### config.mk
export PLATFORM = ihp-sg13g2
export DESIGN_NAME = harmonic_classifier
export DESIGN_NICKNAME = d
export VERILOG_FILES = /design/src/rtl/harmonic_classifier.sv
export SDC_FILE = /design/constraint.sdc
export NUM_CORES = 1
export LEC_CHECK = 0
export ABC_AREA = 1
export BUFFER_PORTS_ARGS = -buffer_cell sg13g2_buf_4
export CAP_MARGIN = 10
export CORE_ASPECT_RATIO = 0.5
export CORE_MARGIN = 20
export CORE_UTILIZATION = 59
export CTS_CLUSTER_DIAMETER = 50
export DETAILED_ROUTE_END_ITERATION = 10
export GPL_TIMING_DRIVEN = 0
export PLACE_DENSITY = 0.9
export SLEW_MARGIN = 20
export SYNTH_ARGS = -nofsm -noshare
export SYNTH_HDL_FRONTEND = slang
export SYNTH_SLANG_ARGS = --single-unit
### constraint.sdc
create_clock -name clk -period 4.15 [get_ports clk]
set_input_delay 0.6225 -clock clk [delete_from_list [all_inputs] [get_ports clk]]
set_output_delay 0.6225 -clock clk [all_outputs]
set_load 0.01 [all_outputs]
### src/rtl/harmonic_classifier.sv
// Per-frame waveform classifier: compares harmonic amplitude ratios with one shared
// multiplier, then debounces the result with an N-frame agreement filter.
module harmonic_classifier #(
  parameter logic [23:0] MIN_AMP    = 24'd1000,
  parameter logic [7:0]  SINE_DIV   = 8'd20,
  parameter logic [7:0]  TRI_SQ_DIV = 8'd5,
  parameter logic [7:0]  SQ5_DIV    = 8'd8,
  parameter logic [3:0]  STABLE_N   = 4'd3
) (
  input  logic        clk,
  input  logic        rst_n,
  input  logic        catch_flag,
  input  logic [23:0] amp_1,
  input  logic [23:0] amp_2,
  input  logic [23:0] amp_3,
  input  logic [23:0] amp_4,
  input  logic [23:0] amp_5,
  output logic [2:0]  raw_type,
  output logic        result_valid,
  output logic [2:0]  wave_type,
  output logic        type_stable
);

  typedef enum logic [2:0] {IDLE, CMP_MIN, CMP_SINE, CMP_SQ, CMP5, DECIDE} state_t;

  state_t      state, next_state;
  logic        catch_d;
  logic [23:0] a1, a2, a3, a4, a5;
  logic [2:0]  prev_class, cls;
  logic [3:0]  agree_cnt, new_cnt;
  logic [23:0] mul_a;
  logic [7:0]  mul_b;
  logic [31:0] product, a1_ext;
  logic        frame_end, prod_lt;
  logic        unused_reserved;

  assign frame_end = catch_d & ~catch_flag;
  assign product   = {8'd0, mul_a} * {24'd0, mul_b};
  assign a1_ext    = {8'd0, a1};
  assign prod_lt   = product < a1_ext;

  // a4/a5 are held for a future THD stage and intentionally feed nothing.
  assign unused_reserved = ^{a4, a5};

  assign new_cnt = (cls == prev_class)
                 ? ((agree_cnt >= STABLE_N) ? STABLE_N : agree_cnt + 4'd1)
                 : 4'd1;

  always_ff @(posedge clk) begin
    if (!rst_n) state <= IDLE;
    else        state <= next_state;
  end

  always_comb begin
    next_state = state;
    case (state)
      IDLE:     if (frame_end) next_state = CMP_MIN;
      CMP_MIN:  next_state = (a1 < MIN_AMP) ? DECIDE : CMP_SINE;
      CMP_SINE: next_state = prod_lt ? DECIDE : CMP_SQ;
      CMP_SQ:   next_state = prod_lt ? DECIDE : CMP5;
      CMP5:     next_state = DECIDE;
      DECIDE:   next_state = IDLE;
      default:  next_state = IDLE;
    endcase
  end

  // cls is only meaningful on the cycle that hands over to DECIDE.
  always_comb begin
    mul_a        = '0;
    mul_b        = '0;
    cls          = 3'd0;
    result_valid = (state == DECIDE);
    case (state)
      CMP_SINE: begin mul_a = a2; mul_b = SINE_DIV;   cls = 3'd1; end
      CMP_SQ:   begin mul_a = a2; mul_b = TRI_SQ_DIV; cls = 3'd2; end
      CMP5:     begin mul_a = a3; mul_b = SQ5_DIV;    cls = prod_lt ? 3'd4 : 3'd3; end
      default:  ;
    endcase
  end

  always_ff @(posedge clk) begin
    if (!rst_n) begin
      catch_d     <= 1'b0;
      a1          <= '0;
      a2          <= '0;
      a3          <= '0;
      a4          <= '0;
      a5          <= '0;
      raw_type    <= 3'd0;
      wave_type   <= 3'd0;
      type_stable <= 1'b0;
      prev_class  <= 3'd0;
      agree_cnt   <= 4'd0;
    end else begin
      catch_d <= catch_flag;
      if (state == IDLE && frame_end) begin
        a1 <= amp_1;
        a2 <= amp_2;
        a3 <= amp_3;
        a4 <= amp_4;
        a5 <= amp_5;
      end
      if (next_state == DECIDE) begin
        raw_type   <= cls;
        prev_class <= cls;
        agree_cnt  <= new_cnt;
        if (cls != prev_class) type_stable <= 1'b0;
        if (new_cnt == STABLE_N) begin
          wave_type   <= cls;
          type_stable <= 1'b1;
        end
      end
    end
  end

endmodule

## After elaboration in Yosys (flattened, before gate mapping)

Index checks and enable logic that the tools add are counted.

- Register bits: 87
- Output and inout port bits: 8
- Bits of input ports: 123

- Equal/unequal tests: 9
- Multiplexer cells: 13
- Order comparisons: 3
- Multipliers: 1
- Reductions and logical operators: 6
- Add/subtract/negate cells: 1
- Bitwise gates (word level): 2

Operators by type and width:

| operator | number |
|---|---|
| 24-bit one-hot mux with 2 select lines | 1 |
| 32-bit by 24-bit less-than comparator with 1-bit output | 1 |
| 24-bit by 8-bit multiplier with 32-bit output | 1 |
| 24-bit by 10-bit less-than comparator with 1-bit output, second input constant | 1 |
| 3-bit one-hot mux with 5 select lines | 1 |
| 5-bit one-hot mux with 3 select lines | 1 |
| 3-bit 2-to-1 mux | 4 |
| 3-bit equality test, second input constant | 3 |
| 3-bit one-hot mux with 3 select lines | 1 |
| 4-bit 2-to-1 mux | 2 |
| 3-bit by 2-bit equality test with 1-bit output, second input constant | 2 |
| 4-bit by 1-bit adder with 4-bit output, second input constant | 1 |
| 4-bit by 2-bit equality test with 1-bit output, second input constant | 1 |
| 4-bit by 2-bit >= comparator with 1-bit output, second input constant | 1 |
| 2-bit AND reduction | 2 |
| 3-bit by 1-bit equality test with 1-bit output, second input constant | 1 |
| 3-bit equality test | 1 |
| 3-bit logical NOT | 1 |
| 1-bit 2-to-1 mux | 3 |
| 3-bit != test | 1 |
| 2-bit nonzero test | 1 |
| 2-bit OR reduction | 1 |
| 1-bit bitwise AND | 1 |
| 1-bit logical AND | 1 |
| 1-bit NOT | 1 |

## Depth between registers and ports, before layout

Gate-level depths: netlist of run 1.

- Depth in word-level cells: 12
- Mapped depth: 50
- Mapped depth without buffers: 49

## Worst setup path after synthesis of run 1

No wires, ideal clock.

- Path kind: reg-to-reg
- Start: register state[1]
- End: register wave_type[2]
- Arrival time: 3,431 ps
- Setup slack: 599 ps
- Cell stages (with the launch flop): 41
- Buffers on the path: 1
- Library setup time: 120 ps
- Path through: dfrbpq_1 -> inv_4 -> nor2_2 -> inv_2 -> nor2_2 -> buf_8 -> nand2_2 -> nand2_1 -> xnor2_1 -> xnor2_1 -> xor2_1 -> xnor2_1 -> xor2_1 -> nand3_1 -> nand2_1 -> nand3_1 -> nand2_2 -> nand3_1 -> (+5 left out) -> nand2_2 -> nand2_2 -> nand2_2 -> nand3_1 -> nand2_1 -> nand2_2 -> nand2_2 -> nor2_1 -> nand2_1 -> nor2_2 -> nand3_1 -> nand2_1 -> nand2_1 -> xor2_1 -> nor3_2 -> nand2_2 -> nand2b_1 -> nor2b_1

- Word-level cells in the longest chain between the ends: 11

Ends and longest elaborated chain:

| item | RTL line | RTL |
|---|---|---|
| start: declaration | 26 | `state_t state, next_state;` |
| start signal: assignment | 51 | `else state <= next_state;` |
| 3-bit by 2-bit equality test with 1-bit output | 56, 73 |  |
| 2-bit OR reduction (no line) | -- |  |
| 24-bit one-hot mux with 2 select lines | 73 | `case (state)` |
| 24-bit by 8-bit multiplier with 32-bit output | 38 | `assign product = {8'd0, mul_a} * {24'd0, mul_b};` |
| 32-bit by 24-bit less-than comparator with 1-bit output | 40 | `assign prod_lt = product < a1_ext;` |
| 3-bit 2-to-1 mux | 76 | `CMP5: begin mul_a = a3; mul_b = SQ5_DIV; cls = prod_lt ? 3'd4 : 3'd3; end` |
| 3-bit one-hot mux with 3 select lines | 73 |  |
| 3-bit equality test | 45 | `assign new_cnt = (cls == prev_class)` |
| 4-bit 2-to-1 mux | 46 | `? ((agree_cnt >= STABLE_N) ? STABLE_N : agree_cnt + 4'd1)` |
| 4-bit by 2-bit equality test with 1-bit output | 108 | `if (new_cnt == STABLE_N) begin` |
| 2-bit AND reduction (no line) | -- |  |
| end signal: assignment | 109 | `wave_type <= cls;` |
| end: declaration | 20 | `output logic [2:0] wave_type,` |

Several ways; a longest one is shown, not always the timed one.
A chain may end at the register's enable or synchronous reset.

## Worst setup path after layout of run 1

- Start: register state[2]
- End: register wave_type[0]

Same word-level chain as after synthesis.

==> summary.md, run 1 <==
| Metric | Value |
|---|---|
| Die height | `145 um` |
| Max cap viols | `0` |
| Most frequent cell on the critical path | `nand2_2` |
| Yosys warnings | `1` |
| # diodes | `0` |
| Unrepaired setup endpoints after global routing | `true` |
| Root Driver | `buf_8` |
| Synthesized instance count | `between 1000 and 1500` |
| Metal2 wire length | `around 18000 um` |
| # DRC | `0` |
| Worst r2r dst | `wave_type[0]` |
| CP peak stage delay | `about 0.24 ns` |
| Post-DRT Antenna Nets | `0` |
| Tapcell Cnt | `0` |
| Status | `complete, but fails checks` |
| Crit path max-delay family | `simple AND/OR/NAND/NOR gates` |
| IO Pins | `~130` |
| Setup tns final | `-2.50 ns` |
| Final max-slew violation count | `0` |
| Metal3 wire len | `about 14000 um` |
| Initial antenna violation count | `0` |
| CP Data Arrival Time | `4.63 ns` |
| Top sig layer | `Metal5` |
| Period utilisation layout | `107%` |
| Power density cells | `154 mW/mm^2` |
| Worst hold slack | `just under 0.3 ns` |
| Mean Syn Cell Area | `between 10 and 15 um^2` |
| Drt first pass iters | `5` |
| Max clock buf depth | `2` |
| Area of the mapped netlist | `0.0129 mm^2` |
| Routed wl Metal4 | `a little under 5000 um` |
| Largest net degree at the start of global routing | `17` |
| Avg WL per Cell | `~26 um` |
| Post-route worst setup slack | `-0.297 ns` |
| CTS tree | `done` |
| Post-DP Area | `roughly 0.015 mm^2` |
| Pleak | `385 nW` |
| Worst vdd rail ir drop | `roughly 2600 uV` |
| Rows | `26` |
| CP Launch Point | `state[2]` |
| Worst Path Required | `between 4 and 5 ns` |
| Nature of the critical path startpoint | `flop` |
| R2R setup slack | `-0.30 ns` |
| Vias in the first global route | `7399` |
| Critical Path Sink | `wave_type[0]` |
| Yosys cell types | `33` |
| WP buf/inv | `9` |
| Slowest-stage cell, CP | `xor2_1` |
| Drt initial violations | `between 900 and 1000` |
| DR vias | `8812` |
| Number of I/O port buffers | `81` |
| Core Util, Final | `81.3%` |
| Failing checks | `fanout limit, setup timing` |
| CTS Sinks | `85` |
| CTS Buf Count | `17` |
| First-pass GRT wire length | `around 47000 um` |
| Worst Tran Pin Value | `~0.29 ns` |
| WP depth | `roughly 40` |
| Die area | `approximately 0.036 mm^2` |
| Type of the most critical hold path | `flop to flop` |
| Seq cells post-synth | `between 80 and 90` |
| Fmax | `225 MHz` |
| Most frequent cells in the layout | `nand2_1 (177), inv_1 (163), buf_1 (133)` |
| Total power | `approximately 2.6 mW` |
| Most common cell after layout, fill and taps aside | `nand2_1` |
| Die X | `~250 um` |
| Max-Slew Margin vs Limit | `88.4%` |
| Via density | `roughly 6.3` |
| Later-pin clock latency in the skew report | `about 0.30 ns` |
| P&R area growth vs syn | `29.2%` |
| Layout cell share with drive strength beyond 1 | `~17%` |
| Total Wirelength | `around 36000 um` |
| Count of final hold-check violations | `0` |
| Effective utilization at floorplan | `62.9%` |
| Tot GR Track Use | `between 10% and 20%` |
| Crit-path max FO | `8` |
| Reg clk slew, reported paths | `approximately 0.03 ns` |
| Core Region | `0.0205 mm^2` |
| Final std cell area, no fill | `between 0.015 and 0.02 mm^2` |
| Worst Setup End Kind | `flop` |
| Critical path class | `flop to flop` |
| Max-fanout violation count | `1` |
| Nets@finish | `1522` |
| Crit path time final | `approximately 4.4 ns` |
| Register area share after synthesis | `between 30% and 40%` |
| Final GP Congestion | `about 0.5` |
| FF-to-FF Start | `state[2]` |
| HPWL Detailed | `23800 um` |
| # H-tree levels | `4` |
| # setup viols final | `10` |
| Grt ovf | `0` |
| R2r worst-path depth | `41` |
| Clk_skew | `roughly 0.0043 ns` |
[cell families after synthesis]
kind of cell | count (synthesis) | synth area share (%)
xor gates and xnor gates | 78 | 8.77
DFF | 85 | 32.2
and+or+nand+nor | 494 | 31.8
buffers and inverters | 197 | 9.53
other | 1 | 0.0562
AOI/OAI and AO/OA | 240 | 17.7
[cells in the mapped netlist, drive strengths merged]
library cell / instances / area [um^2]
a21o: 15 / 191
a21oi: 109 / 1010
a221oi: 1 / 14.5
a22oi: 15 / 163
and2: 20 / 181
buf: 36 / 343
dfrbpq: 85 / 4160
inv: 161 / 887
nand2: 244 / 1920
nand2b: 17 / 160
nand3: 60 / 544
nand3b: 4 / 50.8
nand4: 8 / 87.1
nor2: 99 / 755
nor2b: 26 / 243
nor3: 7 / 78.0
nor4: 2 / 21.8
o21ai: 100 / 907
or2: 7 / 63.5
tiehi: 1 / 7.26
xnor2: 36 / 523
xor2: 42 / 610
[metrics by stage]
| stage | std cells | setup slack, ns |
|---|---|---|
| 3_5_place_dp | 1294 | -0.474 |
| 3_3_place_gp | 1260 | -0.0380 |
| 5_1_grt | 1408 | -0.498 |
| 4_1_cts | 1344 | 0.00534 |
| 6_report | 1408 | -0.297 |
| 2_1_floorplan | 1179 | 0.599 |
[metal layers]
metal	vias up	track usage (%)
Metal5	-	0
Metal4	25	1.17
Metal3	734	16.5
Metal2	3977	28.5
Metal1	4076	-
[sequential cells by signal, indices dropped and copies added (netlist names)]
signal and count:
wave_type 3, catch_d 1, type_stable 1, agree_cnt 2
a3 24, a2 24, state 3, prev_class 3
a1 24
[cell type report]
class                      instances  area, um^2
tie                               85         617
multi-input combinational        812        7690
buffer                            34         310
clock buffer                      17         749
clock inverter                    11        59.9
sequential                        85        4170
inverter                         161         904
timing repair buffer             203        2190
fill                             741        3830
[where the power goes]
| part | switching, mW | internal, mW |
|---|---|---|
| Combinational | 0.272 | 0.173 |
| Clock | 0.299 | 0.585 |
| Sequential | 0.0328 | 1.20 |
[worst min path at each step]
stage / startpoint / endpoint / slack [ns] / depth (start not counted)
finish: a3[22] / a3[22] / 0.29 / 2
global placement: a3[5] / a3[5] / 0.28 / 2
detailed placement: a3[1] / a3[1] / 0.28 / 2
global route: a3[23] / a3[23] / 0.31 / 2
floorplan: a3[0] / a3[0] / 0.27 / 2
CTS: a2[1] / a2[1] / 0.29 / 2
[worst register-to-register path: cells and delay by family, from the launching register on]
| kind | cells | stage delay, ns |
|---|---|---|
| flops | 1 | 0.23 |
| compound gates | 4 | 0.65 |
| buf+inv | 9 | 0.82 |
| simple gates | 25 | 2.09 |
| xor+xnor | 3 | 0.59 |
[what timing repair did]
action / CTS / global route
setup endpoints to repair: 11 / 11
gates resized for setup: 10 / 67
hold buffers: 0 / 0
setup buffers: 22 / 66
gates cloned: 0 / 0
pin swaps: 15 / 53
hold endpoints to repair: 0 / 0
Note: power is estimated with default switching activity, not from simulation.
==> run 2: changes to the inputs <==
- clock period: 4.15 -> 4.85 ns (I/O delays scaled with it)
==> summary.md, run 2 (synthesis gave the netlist of run 1 again) <==
| Metric | Value |
|---|---|
| Status | `complete, but fails checks (unchanged)` |
| Failing checks | `fanout limit (was fanout limit, setup timing)` |
| Via density | `5.76 (was 6.26)` |
| Rows | `26 (unchanged)` |
| Die area | `0.0360 mm^2 (unchanged)` |
| Most frequent cell on the critical path | `nand2_2 (unchanged)` |
| Worst hold slack | `0.291 ns (about the same)` |
| CTS tree | `done (unchanged)` |
| Final std cell area, no fill | `0.0159 mm^2 (was 0.0167 mm^2)` |
| Drt first pass iters | `5 (unchanged)` |
| # H-tree levels | `4 (unchanged)` |
| Total Wirelength | `30100 um (was 36200 um)` |
| Root Driver | `buf_8 (unchanged)` |
| Layout cell share with drive strength beyond 1 | `13.1% (was 16.8%)` |
| Period utilisation layout | `92.8% (was 107%)` |
| Tot GR Track Use | `10.8% (was 11.2%)` |
| Reg clk slew, reported paths | `0.03 ns (about the same)` |
| Most common cell after layout, fill and taps aside | `nand2_1 (unchanged)` |
| Count of final hold-check violations | `0 (unchanged)` |
| Worst Setup End Kind | `flop (unchanged)` |
| P&R area growth vs syn | `22.9% (was 29.2%)` |
| Slowest-stage cell, CP | `dfrbpq_1 (was xor2_1)` |
| Nets@finish | `1450 (was 1522)` |
| Worst vdd rail ir drop | `3540 uV (was 2570 uV)` |
| Final GP Congestion | `0.501 (unchanged)` |
| Core Region | `0.0205 mm^2 (unchanged)` |
| Pleak | `401 nW (was 385 nW)` |
| # diodes | `0 (unchanged)` |
| Nature of the critical path startpoint | `flop (unchanged)` |
| Initial antenna violation count | `0 (unchanged)` |
| CTS Buf Count | `17 (unchanged)` |
| Critical path class | `flop to flop (unchanged)` |
| Later-pin clock latency in the skew report | `0.30 ns (about the same)` |
| IO Pins | `131 (unchanged)` |
| Die height | `145 um (unchanged)` |
| Post-DRT Antenna Nets | `0 (unchanged)` |
| Hold buffers post-CTS | `0 (unchanged)` |
| Effective utilization at floorplan | `62.9% (unchanged)` |
| First-pass GRT wire length | `45800 um (was 47300 um)` |
| # DRC | `0 (unchanged)` |
| Grt ovf | `0 (unchanged)` |
| # setup viols final | `0 (was 10)` |
| Power density cells | `134 mW/mm^2 (was 154 mW/mm^2)` |
| Largest net degree at the start of global routing | `17 (unchanged)` |
| Metal3 wire len | `12000 um (was 13700 um)` |
| Largest registers | `a1: 24 flops, a2: 24 flops, a3: 24 flops (unchanged)` |
| HPWL Detailed | `23800 um (unchanged)` |
| Max-Slew Margin vs Limit | `88.0% (was 88.4%)` |
| Final max-slew violation count | `0 (unchanged)` |
| Type of the most critical hold path | `flop to flop (unchanged)` |
| Clk_skew | `0.00694 ns (was 0.00432 ns)` |
| Post-DP Area | `0.0149 mm^2 (unchanged)` |
| DR vias | `7690 (was 8812)` |
| CTS Sinks | `85 (unchanged)` |
| Number of I/O port buffers | `81 (unchanged)` |
| CP Data Arrival Time | `4.69 ns (was 4.63 ns)` |
| Max-fanout violation count | `1 (unchanged)` |
| Crit path time final | `4.50 ns (was 4.45 ns)` |
| Worst Path Required | `5.03 ns (was 4.33 ns)` |
| Worst Tran Pin Value | `0.302 ns (was 0.291 ns)` |
| Max cap viols | `0 (unchanged)` |
| Crit-path max FO | `8 (unchanged)` |
| Die X | `249 um (unchanged)` |
| CP peak stage delay | `0.25 ns (was 0.24 ns)` |
| Metal2 wire length | `15600 um (was 17600 um)` |
| Routed wl Metal4 | `2390 um (was 4840 um)` |
| Drt initial violations | `512 (was 990)` |
| Most frequent cells in the layout | `nand2_1 (204), inv_1 (167), a21oi_1 (106) (was nand2_1 (177), inv_1 (163), buf_1 (133))` |
| Avg WL per Cell | `22.6 um (was 25.7 um)` |
| Fmax | `222 MHz (was 225 MHz)` |
| Vias in the first global route | `7203 (was 7399)` |
| Tapcell Cnt | `0 (unchanged)` |
| Max clock buf depth | `2 (unchanged)` |
[run 2: final cells by class]
type	count	area, um^2
Multi-Input combinational cell	812	7510
Clock buffer	17	749
Tie cell	85	617
Clock inverter	11	59.9
Fill cell	897	4650
Inverter	161	893
Timing Repair Buffer	129	1530
Buffer	36	343
Sequential cell	85	4160
[run 2: power breakdown]
part / switching [mW] / internal [mW] / total, mW
sequential: 0.0241 / 1.03 / 1.05
combinational: 0.204 / 0.129 / 0.333
clock: 0.246 / 0.500 / 0.746
total: 0.473 / 1.66 / 2.13
[run 2: path summary, 6_finish.rpt]
| check | startpoint | to | slack [ns] | cells after the start |
|---|---|---|---|---|
| worst max-delay path | state[1] | wave_type[0] | 0.35 | 40 |
| worst min register to register | a2[1] | a2[1] | 0.29 | 2 |
| worst min-delay path | a2[1] | a2[1] | 0.29 | 2 |
| worst max register to register | state[1] | wave_type[0] | 0.35 | 40 |
[run 2: what timing repair did]
| item | in CTS | in global routing |
|---|---|---|
| gates resized for setup | 0 | 3 |
| setup buffers | 0 | 14 |
| endpoints found under the setup margin | 0 | 9 |
[run 2: worst max-delay path, delay by kind of cell, from the launching register on]
family / cells / cell delay (ns)
compound gates: 1 / 0.19
xor+xnor: 1 / 0.12
buf+inv: 10 / 1.34
flops: 1 / 0.25
simple gates: 28 / 2.44
[run 2: through the flow]
step	setup TNS, ns	power (mW)	util (%)	instances	worst slack [ns]
after floorplan	0	1.25	-	1179	1.30
final	0	2.13	77.4	1336	0.348
after global routing	-0.0111	2.20	77.4	1336	-0.00851
after detailed placement	0	1.37	72.8	1294	0.226
after CTS	0	2.12	76.8	1322	0.0650
after global placement	0	1.34	71.6	1260	0.662
[run 2: routing by layer]
layer / global-route usage, % / share of wire (%) / up-vias
Metal2: 27.7 / 52 / 3331
Metal1: - / - / 3927
Metal5: 0 / 0.53 / -
Metal3: 16.2 / 40 / 415
Metal4: 0.709 / 7.9 / 17
